`src/rtl/bus_arbiter_2m.sv`:
```
// ---------------------------------------------------------------------------
// bus_arbiter_2m
// Two-master bus arbiter with a one-cycle turnaround between owners and a
// hold limit that revokes an owner that keeps the bus while the other master
// is waiting.
//
// Parameters
//   MAX_HOLD     maximum consecutive contended owner cycles (2..255)
// Ports
//   clk          system clock, rising edge
//   rstn         asynchronous active-low reset
//   breq_0/1     bus requests from master 0 / master 1
//   bgnt_0/1     bus grants to master 0 / master 1 (registered)
//   sel          ADDR/control mux select: 01 = master 0, 10 = master 1, 00 = idle
//   bus_busy     high while either master owns the bus
//   timeout_err  one-cycle pulse when an owner is revoked at the hold limit
// ---------------------------------------------------------------------------
module bus_arbiter_2m #(
  parameter int MAX_HOLD = 16
) (
  input  logic       clk,
  input  logic       rstn,
  input  logic       breq_0,
  input  logic       breq_1,
  output logic       bgnt_0,
  output logic       bgnt_1,
  output logic [1:0] sel,
  output logic       bus_busy,
  output logic       timeout_err
);

  typedef enum logic [1:0] {
    IDLE = 2'd0,
    OWN0 = 2'd1,
    OWN1 = 2'd2,
    TURN = 2'd3
  } state_t;

  localparam logic [7:0] HOLD_LAST = 8'(MAX_HOLD - 1);

  state_t     state;
  logic       last_owner;
  logic [7:0] hold_cnt;

  state_t     nxt_state;
  logic       nxt_last;
  logic [7:0] nxt_cnt;
  logic       nxt_timeout;

  // Tie goes to the master that did not own the bus last.
  function automatic state_t arbitrate(input logic r0, input logic r1,
                                       input logic lo);
    state_t s;
    if (r0 && r1)  s = lo ? OWN0 : OWN1;
    else if (r0)   s = OWN0;
    else if (r1)   s = OWN1;
    else           s = IDLE;
    return s;
  endfunction

  always_comb begin
    nxt_state   = state;
    nxt_last    = last_owner;
    nxt_cnt     = hold_cnt;
    nxt_timeout = 1'b0;
    unique case (state)
      IDLE, TURN: begin
        nxt_state = arbitrate(breq_0, breq_1, last_owner);
        nxt_cnt   = '0;
      end
      OWN0: begin
        // A release at the same edge as the limit is a plain release.
        if (!breq_0) begin
          nxt_state = TURN;
          nxt_last  = 1'b0;
        end else if (breq_1) begin
          if (hold_cnt == HOLD_LAST) begin
            nxt_state   = TURN;
            nxt_last    = 1'b0;
            nxt_timeout = 1'b1;
          end else begin
            nxt_cnt = hold_cnt + 8'd1;
          end
        end
      end
      OWN1: begin
        if (!breq_1) begin
          nxt_state = TURN;
          nxt_last  = 1'b1;
        end else if (breq_0) begin
          if (hold_cnt == HOLD_LAST) begin
            nxt_state   = TURN;
            nxt_last    = 1'b1;
            nxt_timeout = 1'b1;
          end else begin
            nxt_cnt = hold_cnt + 8'd1;
          end
        end
      end
    endcase
  end

  // Outputs are registered from the next state so they track the state
  // register exactly, with no path from the requests to any output.
  always_ff @(posedge clk or negedge rstn) begin
    if (!rstn) begin
      state       <= IDLE;
      last_owner  <= 1'b1;
      hold_cnt    <= '0;
      bgnt_0      <= 1'b0;
      bgnt_1      <= 1'b0;
      sel         <= 2'b00;
      bus_busy    <= 1'b0;
      timeout_err <= 1'b0;
    end else begin
      state       <= nxt_state;
      last_owner  <= nxt_last;
      hold_cnt    <= nxt_cnt;
      bgnt_0      <= (nxt_state == OWN0);
      bgnt_1      <= (nxt_state == OWN1);
      sel         <= {nxt_state == OWN1, nxt_state == OWN0};
      bus_busy    <= (nxt_state == OWN0) || (nxt_state == OWN1);
      timeout_err <= nxt_timeout;
    end
  end

endmodule

```
`config.mk`:
```
export PLATFORM = ihp-sg13g2
export DESIGN_NAME = bus_arbiter_2m
export DESIGN_NICKNAME = d
export VERILOG_FILES = /design/src/rtl/bus_arbiter_2m.sv
export SDC_FILE = /design/constraint.sdc
export NUM_CORES = 1
export LEC_CHECK = 0
export BUFFER_PORTS_ARGS = -buffer_cell sg13g2_buf_2
export CAP_MARGIN = 20
export CORE_AREA = 22 22 85 88
export CTS_BUF_LIST = sg13g2_buf_2 sg13g2_buf_4 sg13g2_buf_8
export DETAILED_ROUTE_END_ITERATION = 10
export DIE_AREA = 0 0 107 110
export PLACE_DENSITY = 0.54
export SLEW_MARGIN = 10
export SYNTH_ARGS = -nofsm -noshare
export SYNTH_HDL_FRONTEND = slang
export SYNTH_SLANG_ARGS = --single-unit
export TNS_END_PERCENT = 20
```
`constraint.sdc`:
```
create_clock -name clk -period 1.45 [get_ports clk]
set_input_delay 0 -clock clk [delete_from_list [all_inputs] [get_ports clk]]
set_output_delay 0 -clock clk [all_outputs]
set_load 0.05 [all_outputs]
```
==> flow_metrics.py, run 1 <==
metrics = {
    "clock_network": {
        "cts_setup_buffers": 0,
        "cts_root_buf": "buf_2",
        "cts_buffer_depth": 2,
        "cts_resized": 0,
        "clkSinkCount": 15,
        "cts_buffers": 5,
        "cts_tree": "built",
        "clk_pin_slew_ps": 50,
        "cts_max_level": 2,
        "hold_buffers": 0,
        "clock_latency_ps": 180,
    },
    "synth": {
        "synthTopCellsByArea": "dfrbpq_1, nor2_1, xor2_1",
        "yosys_warnings": 1,
        "ys_seq_area_share_pct": 53.15,
        "syn-cell-area_mm2": 0.001383,
        "synthSimpleGateAreaFrac_pct": 26.51,
        "yosysTopAreaCell": "dfrbpq_1",
        "synth_compound_area_share_pct": 7.740,
        "synth_comb_area_leader": "simple AND/OR/NAND/NOR gates",
        "synth_xor_area_share_pct": 7.349,
        "synth.distinct_cells": 24,
        "synthesis.nets": 83,
        "yosys-mux-area-fraction_pct": 1.312,
        "synth_top_area_share_pct": 53.15,
        "synthCells": 79,
        "synth-main-ff-cell": "dfrbpq_1",
        "synth-seq-cells": 15,
        "synth_area_per_cell_um2": 17.50,
    },
    "finish": {
        "num-nets-final": 99,
        "drive_gt1_share_pct": 17.02,
        "n_antenna_cell": 0,
        "areaGrowthSynthToFinish_pct": 8.530,
    },
    "drt": {
        "drcViolationCount": 0,
        "drt-pass1-iter-count": 4,
        "route.vias.total": 546,
        "drt_iter0_markers": 27,
        "wire_per_inst_um": 21.84,
        "vias_per_cell": 5.809,
        "antenna_left": 0,
        "drt-total-wl_mm": 2.053,
    },
    "pwr": {
        "power_leakage_nw": 163.7,
        "total_power_mw": 1.233,
        "pwr_density_cell_mw_per_mm2": 821.7,
        "max-vdd-ir-drop_mv": 5.004,
    },
    "grt": {
        "grt_max_degree": 9,
        "grt_first_pass_wirelength_mm": 3.456,
        "gr-total-overflow": 0,
        "antenna_found_initial": 0,
        "metal2_usage_pct": 7.516,
        "grt_util_metal4_pct": 0,
        "grt_pass1_vias": 582,
        "grt_use_total_pct": 2.848,
        "grt_use_metal3_pct": 4.236,
        "grt.busiest_layer": "Metal2",
    },
    "timing": {
        "setup-tns-final_ps": 0,
        "max_freq_ghz": 0.8905,
        "finalClockSkew_ps": 4.283,
        "slew_headroom_pct": 88.21,
        "drv_fanout": 0,
        "finalCritPeriodShare_pct": 77.45,
        "hold_violations": 0,
        "fin_crit_ps": 1123,
        "slew_viol_final": 0,
        "setup_viol": 0,
        "rsz0062_at_grt": "false",
        "hold_slack_ps": 73.75,
        "tightest_slew_ps": 295.5,
    },
    "placement": {
        "portBuffers": 9,
        "place_hpwl_mm": 1.551,
        "gp_congestion": 0.4531,
    },
    "die": {
        "die_area_mm2": 0.01177,
        "start_util_pct": 34.22,
        "die_h_um": 110,
        "n_tap_cell": 0,
        "io_pins": 10,
        "rows": 17,
        "dieWidth_um": 107,
        "coreArea_mm2": 0.004041,
    },
    "critical_path": {
        "path_max_fanout": 7,
        "endpoint_kind": "register",
        "setup.worst_path.start": "hold_cnt[4]",
        "cp_data_required_time_ps": 1500,
        "rr_startpoint": "hold_cnt[4]",
        "critPathKind": "reg2reg",
        "cp-start-kind": "register",
        "critPathArrivalTime_ps": 1180,
    },
    "job": {
        "cap_violations": 0,
    },
    "worst_hold_path": {
        "hold_class": "in2async",
    },
    "run_status": {
        "run_status": "complete, no violations",
    },
}
[where the power goes]
part / switching, mW / internal, mW / total [mW]
registers: 0.0381 / 0.692 / 0.730
logic: 0.218 / 0.125 / 0.343
clock network: 0.0903 / 0.0701 / 0.161
[kinds of logic (layout without fill, tap and decap cells)]
logic type	after synthesis	in the layout
compound gates	10	10
simple gates	40	40
xor+xnor	7	7
buf+inv	6	21
flops	15	15
mux	1	1
[critical path: stages, from the launching register on]
cell	delay [ps]
dfrbpq_1	230
nor4_2	280
nand3_1	170
a22oi_1	180
nor2b_1	130
[cells in the mapped netlist, types with 2 or more instances]
cell      instances
xnor2_1           3
a221oi_1          2
nand2_1           6
inv_1             2
nand3_1           3
a21oi_1           5
and2_1            4
and3_1            2
buf_4             2
nor2_1           10
buf_1             2
xor2_1            4
dfrbpq_1         15
nand2b_1          2
nor2b_1           6
nand4_1           3
[cell type report]
cell class / count / area (µm²)
Sequential cell: 15 / 734.8
Timing Repair Buffer: 13 / 110.7
Clock inverter: 1 / 5.443
Multi-Input combinational cell: 58 / 593.3
Inverter: 2 / 10.89
Clock buffer: 5 / 45.36
Fill cell: 260 / 2540
[registers in the layout, summed over array words and instances (netlist names)]
register,cells
bgnt_1,1
state,2
last_owner,1
bus_busy,1
hold_cnt,8
sel,1
timeout_err,1
[worst paths after layout]
check                         endpoint  slack (ps)  depth (start not counted)
setup / recovery                bgnt_1         330                          4
max in group asynchronous  timeout_err        1080                          2
hold / removal             hold_cnt[0]          70                          1
min in group clk           hold_cnt[3]         100                          4
setup reg to reg                bgnt_1         330                          4
hold reg to reg            hold_cnt[3]         320                          2
[layout by cell type, fill, tap and decap left out, types with 4 or more instances in the layout]
| master | n |
|---|---|
| and2_1 | 4 |
| nand2_1 | 6 |
| a21oi_1 | 5 |
| nor2b_1 | 6 |
| dfrbpq_1 | 15 |
| buf_1 | 4 |
| xor2_1 | 4 |
| buf_2 | 14 |
| nor2_1 | 10 |
[metal layers]
| layer | vias up | share of wire, % | wire, µm |
|---|---|---|---|
| Metal1 | 309 | - | - |
| Metal4 | 0 | 0.63 | 13 |
| Metal2 | 233 | 60 | 1229 |
| Metal5 | - | 0 | 0 |
| Metal3 | 4 | 39 | 810 |
[per-stage QoR]
| stage | instances | worst slack, ps | utilization [%] | area (µm²) |
|---|---|---|---|---|
| finish | 94 | 327.0 | 37.14 | 1501 |
| global route | 94 | 190.9 | 37.14 | 1501 |
| CTS | 94 | 299.4 | 37.14 | 1501 |
| detailed placement | 88 | 312.6 | 35.88 | 1450 |
| global placement | 88 | 327.3 | 35.88 | 1450 |
| floorplan | 79 | 504.6 | - | 1383 |
(Power assumes the default switching activity.)
==> inputs of run 2 (changes only) <==
--- a/config.mk
+++ b/config.mk
@@ -11,7 +11,7 @@
 export CTS_BUF_LIST = sg13g2_buf_2 sg13g2_buf_4 sg13g2_buf_8
 export DETAILED_ROUTE_END_ITERATION = 10
 export DIE_AREA = 0 0 107 110
-export PLACE_DENSITY = 0.54
+export PLACE_DENSITY = 0.56
 export SLEW_MARGIN = 10
 export SYNTH_ARGS = -nofsm -noshare
 export SYNTH_HDL_FRONTEND = slang
==> constraint.sdc (replaced) <==
create_clock -name clk -period 0.95 [get_ports clk]
set_input_delay 0 -clock clk [delete_from_list [all_inputs] [get_ports clk]]
set_output_delay 0 -clock clk [all_outputs]
set_load 0.05 [all_outputs]
==> run 2 against run 1 <==
Against the previous run: the flow now finishes with violations (negative setup slack); first-iteration DRC count is 7.4% higher; cell area is 8.8% higher; worst setup slack worse by 340 ps; clock power is 53% higher; worst hold slack worse by 5.4 ps; fmax is 17% higher; final cell count is 14% higher; core utilization is 3.3 points higher; non-clock buffer count is 13 higher; critical endpoint unchanged; highest routed layer unchanged.
==> flow_metrics.py, run 2 (synthesis gave the netlist of run 1 again) <==
metrics = {
    "finish": {
        "largest_registers": "hold_cnt: 8 flops, state: 2 flops",
        "largest_register_ffs": 8,
        "n_antenna_cell": 0,
        "final_common_cell": "buf_2",
        "final_cell_mix": "buf_2, buf_1, dfrbpq_1, nor2_1, nand2_1",
        "drive_gt1_share_pct": 24.30,
        "nFillCells": 267,
        "regMostFlops": "hold_cnt",
        "num-nets-final": 112,
        "areaGrowthSynthToFinish_pct": 18.11,
        "finalNonFillerCells": 107,
    },
    "grt": {
        "grt_use_total_pct": 3.199,
        "antenna_found_initial": 0,
        "grt_pass1_vias": 632,
        "grt_max_degree": 9,
        "gr-total-overflow": 0,
        "grt_first_pass_wirelength_mm": 3.945,
    },
    "timing": {
        "drv_fanout": 0,
        "rsz0062_at_grt": "true",
        "max_freq_ghz": 1.039,
        "setup_viol": 3,
        "finalClockSkew_ps": 7.887,
        "hold_slack_ps": 68.39,
        "fin_crit_ps": 962.3,
        "slew_viol_final": 0,
        "slew_headroom_pct": 92.76,
        "finalCritPeriodShare_pct": 101.3,
        "tightest_slew_ps": 181.6,
        "setup_slack_ps": -12.30,
        "hold_violations": 0,
    },
    "clock_network": {
        "clkSinkCount": 15,
        "clk_pin_slew_ps": 50,
        "cts_buffers": 5,
        "cts_buffer_depth": 2,
        "cts_max_level": 2,
        "cts_tree": "built",
        "cts_root_buf": "buf_2",
        "clock_latency_ps": 180,
    },
    "worst_hold_path": {
        "hold_class": "in2async",
    },
    "critical_path": {
        "cp_data_required_time_ps": 1010,
        "path_cells": "nor4_2, nand3_1, a22oi_1, nor2b_2",
        "critPathArrivalTime_ps": 1020,
        "critPathKind": "reg2reg",
        "path_max_fanout": 4,
        "rr_startpoint": "hold_cnt[6]",
        "slowest_delay_ps": 190,
        "slowest_stage": "dfrbpq_2",
        "endpoint_kind": "register",
        "setup.worst_path.start": "hold_cnt[6]",
        "cp-start-kind": "register",
    },
    "die": {
        "dieWidth_um": 107,
        "rows": 17,
        "io_pins": 10,
        "die_h_um": 110,
        "n_tap_cell": 0,
        "start_util_pct": 34.22,
        "coreArea_mm2": 0.004041,
        "die_area_mm2": 0.01177,
    },
    "pwr": {
        "pwr_density_cell_mw_per_mm2": 1213,
        "max-vdd-ir-drop_mv": 4.050,
        "total_power_mw": 1.981,
        "power_leakage_nw": 155.2,
    },
    "drt": {
        "metal2_length_mm": 1.461,
        "drcViolationCount": 0,
        "drt_iter0_markers": 29,
        "dr_wl_metal3_um": 850,
        "vias_per_cell": 5.673,
        "antenna_left": 0,
        "dr_wl_metal4_um": 43,
        "wire_per_inst_um": 22.01,
        "drt-total-wl_mm": 2.355,
        "drt-pass1-iter-count": 4,
        "route.vias.total": 607,
    },
    "placement": {
        "portBuffers": 9,
        "dpl.cell_count": 98,
        "place_hpwl_mm": 1.742,
        "gp_congestion": 0.4531,
    },
    "run_status": {
        "failed_checks": "negative setup slack",
        "run_status": "finished, violations left",
    },
    "job": {
        "cap_violations": 0,
    },
}
==> run 2: worst paths after layout <==
path,slack (ps),cells after the start,end
min,70,1,hold_cnt[4]
max in group asynchronous,680,2,timeout_err
max,-10,4,bgnt_1
min in group clk,120,5,hold_cnt[0]
min reg2reg,310,2,hold_cnt[3]
max reg2reg,-10,4,bgnt_1
==> run 2: layout make-up <==
| type | instances | area (µm²) | share of cell area [%] |
|---|---|---|---|
| flip-flops and latches | 15 | 740.3 | 45.33 |
| multi-input cells | 58 | 606.0 | 37.11 |
| clock inverters | 1 | 5.443 | 0.3333 |
| clock buffers | 5 | 45.36 | 2.778 |
| repair buffers | 26 | 225.0 | 13.78 |
| inverters | 2 | 10.89 | 0.6667 |
==> run 2: routing by layer <==
metal | part of all wire (%) | global-route usage (%) | vias up
Metal1 | - | - | 337
Metal2 | 62 | 8.783 | 262
Metal3 | 36 | 4.331 | 8
Metal4 | 1.8 | 0.2042 | 0
Metal5 | 0 | 0 | -
==> run 2: critical path: cells and delay by family (launching register included) <==
kind / cells / cell delay [ps]
AND/OR/NAND/NOR: 3 / 460
AO/OA/AOI/OAI: 1 / 190
flip-flops: 1 / 190
==> run 2: through the flow <==
| step | util [%] | cell area (µm²) | TNS (ps) | worst slack [ps] |
|---|---|---|---|---|
| 2_1_floorplan | - | 1383 | 0 | 4.592 |
| 3_3_place_gp | 37.76 | 1526 | 0 | 34.58 |
| 3_5_place_dp | 37.76 | 1526 | -93.30 | -47.16 |
| 4_1_cts | 39.38 | 1591 | -65.89 | -26.68 |
| 5_1_grt | 40.41 | 1633 | -687.7 | -128.3 |
| 6_report | 40.41 | 1633 | -27.75 | -12.30 |
==> run 2: power by group <==
| group | switching [mW] | internal, mW |
|---|---|---|
| clock | 0.140 | 0.107 |
| combinational | 0.382 | 0.242 |
| sequential | 0.0532 | 1.06 |
==> run 2: repair_timing <==
| action | 4_1_cts | 5_1_grt |
|---|---|---|
| setup endpoints to repair | 3 | 12 |
| hold buffers | 0 | 0 |
| pin swaps | 3 | 4 |
| setup buffers | 2 | 1 |
| gates resized for setup | 0 | 9 |
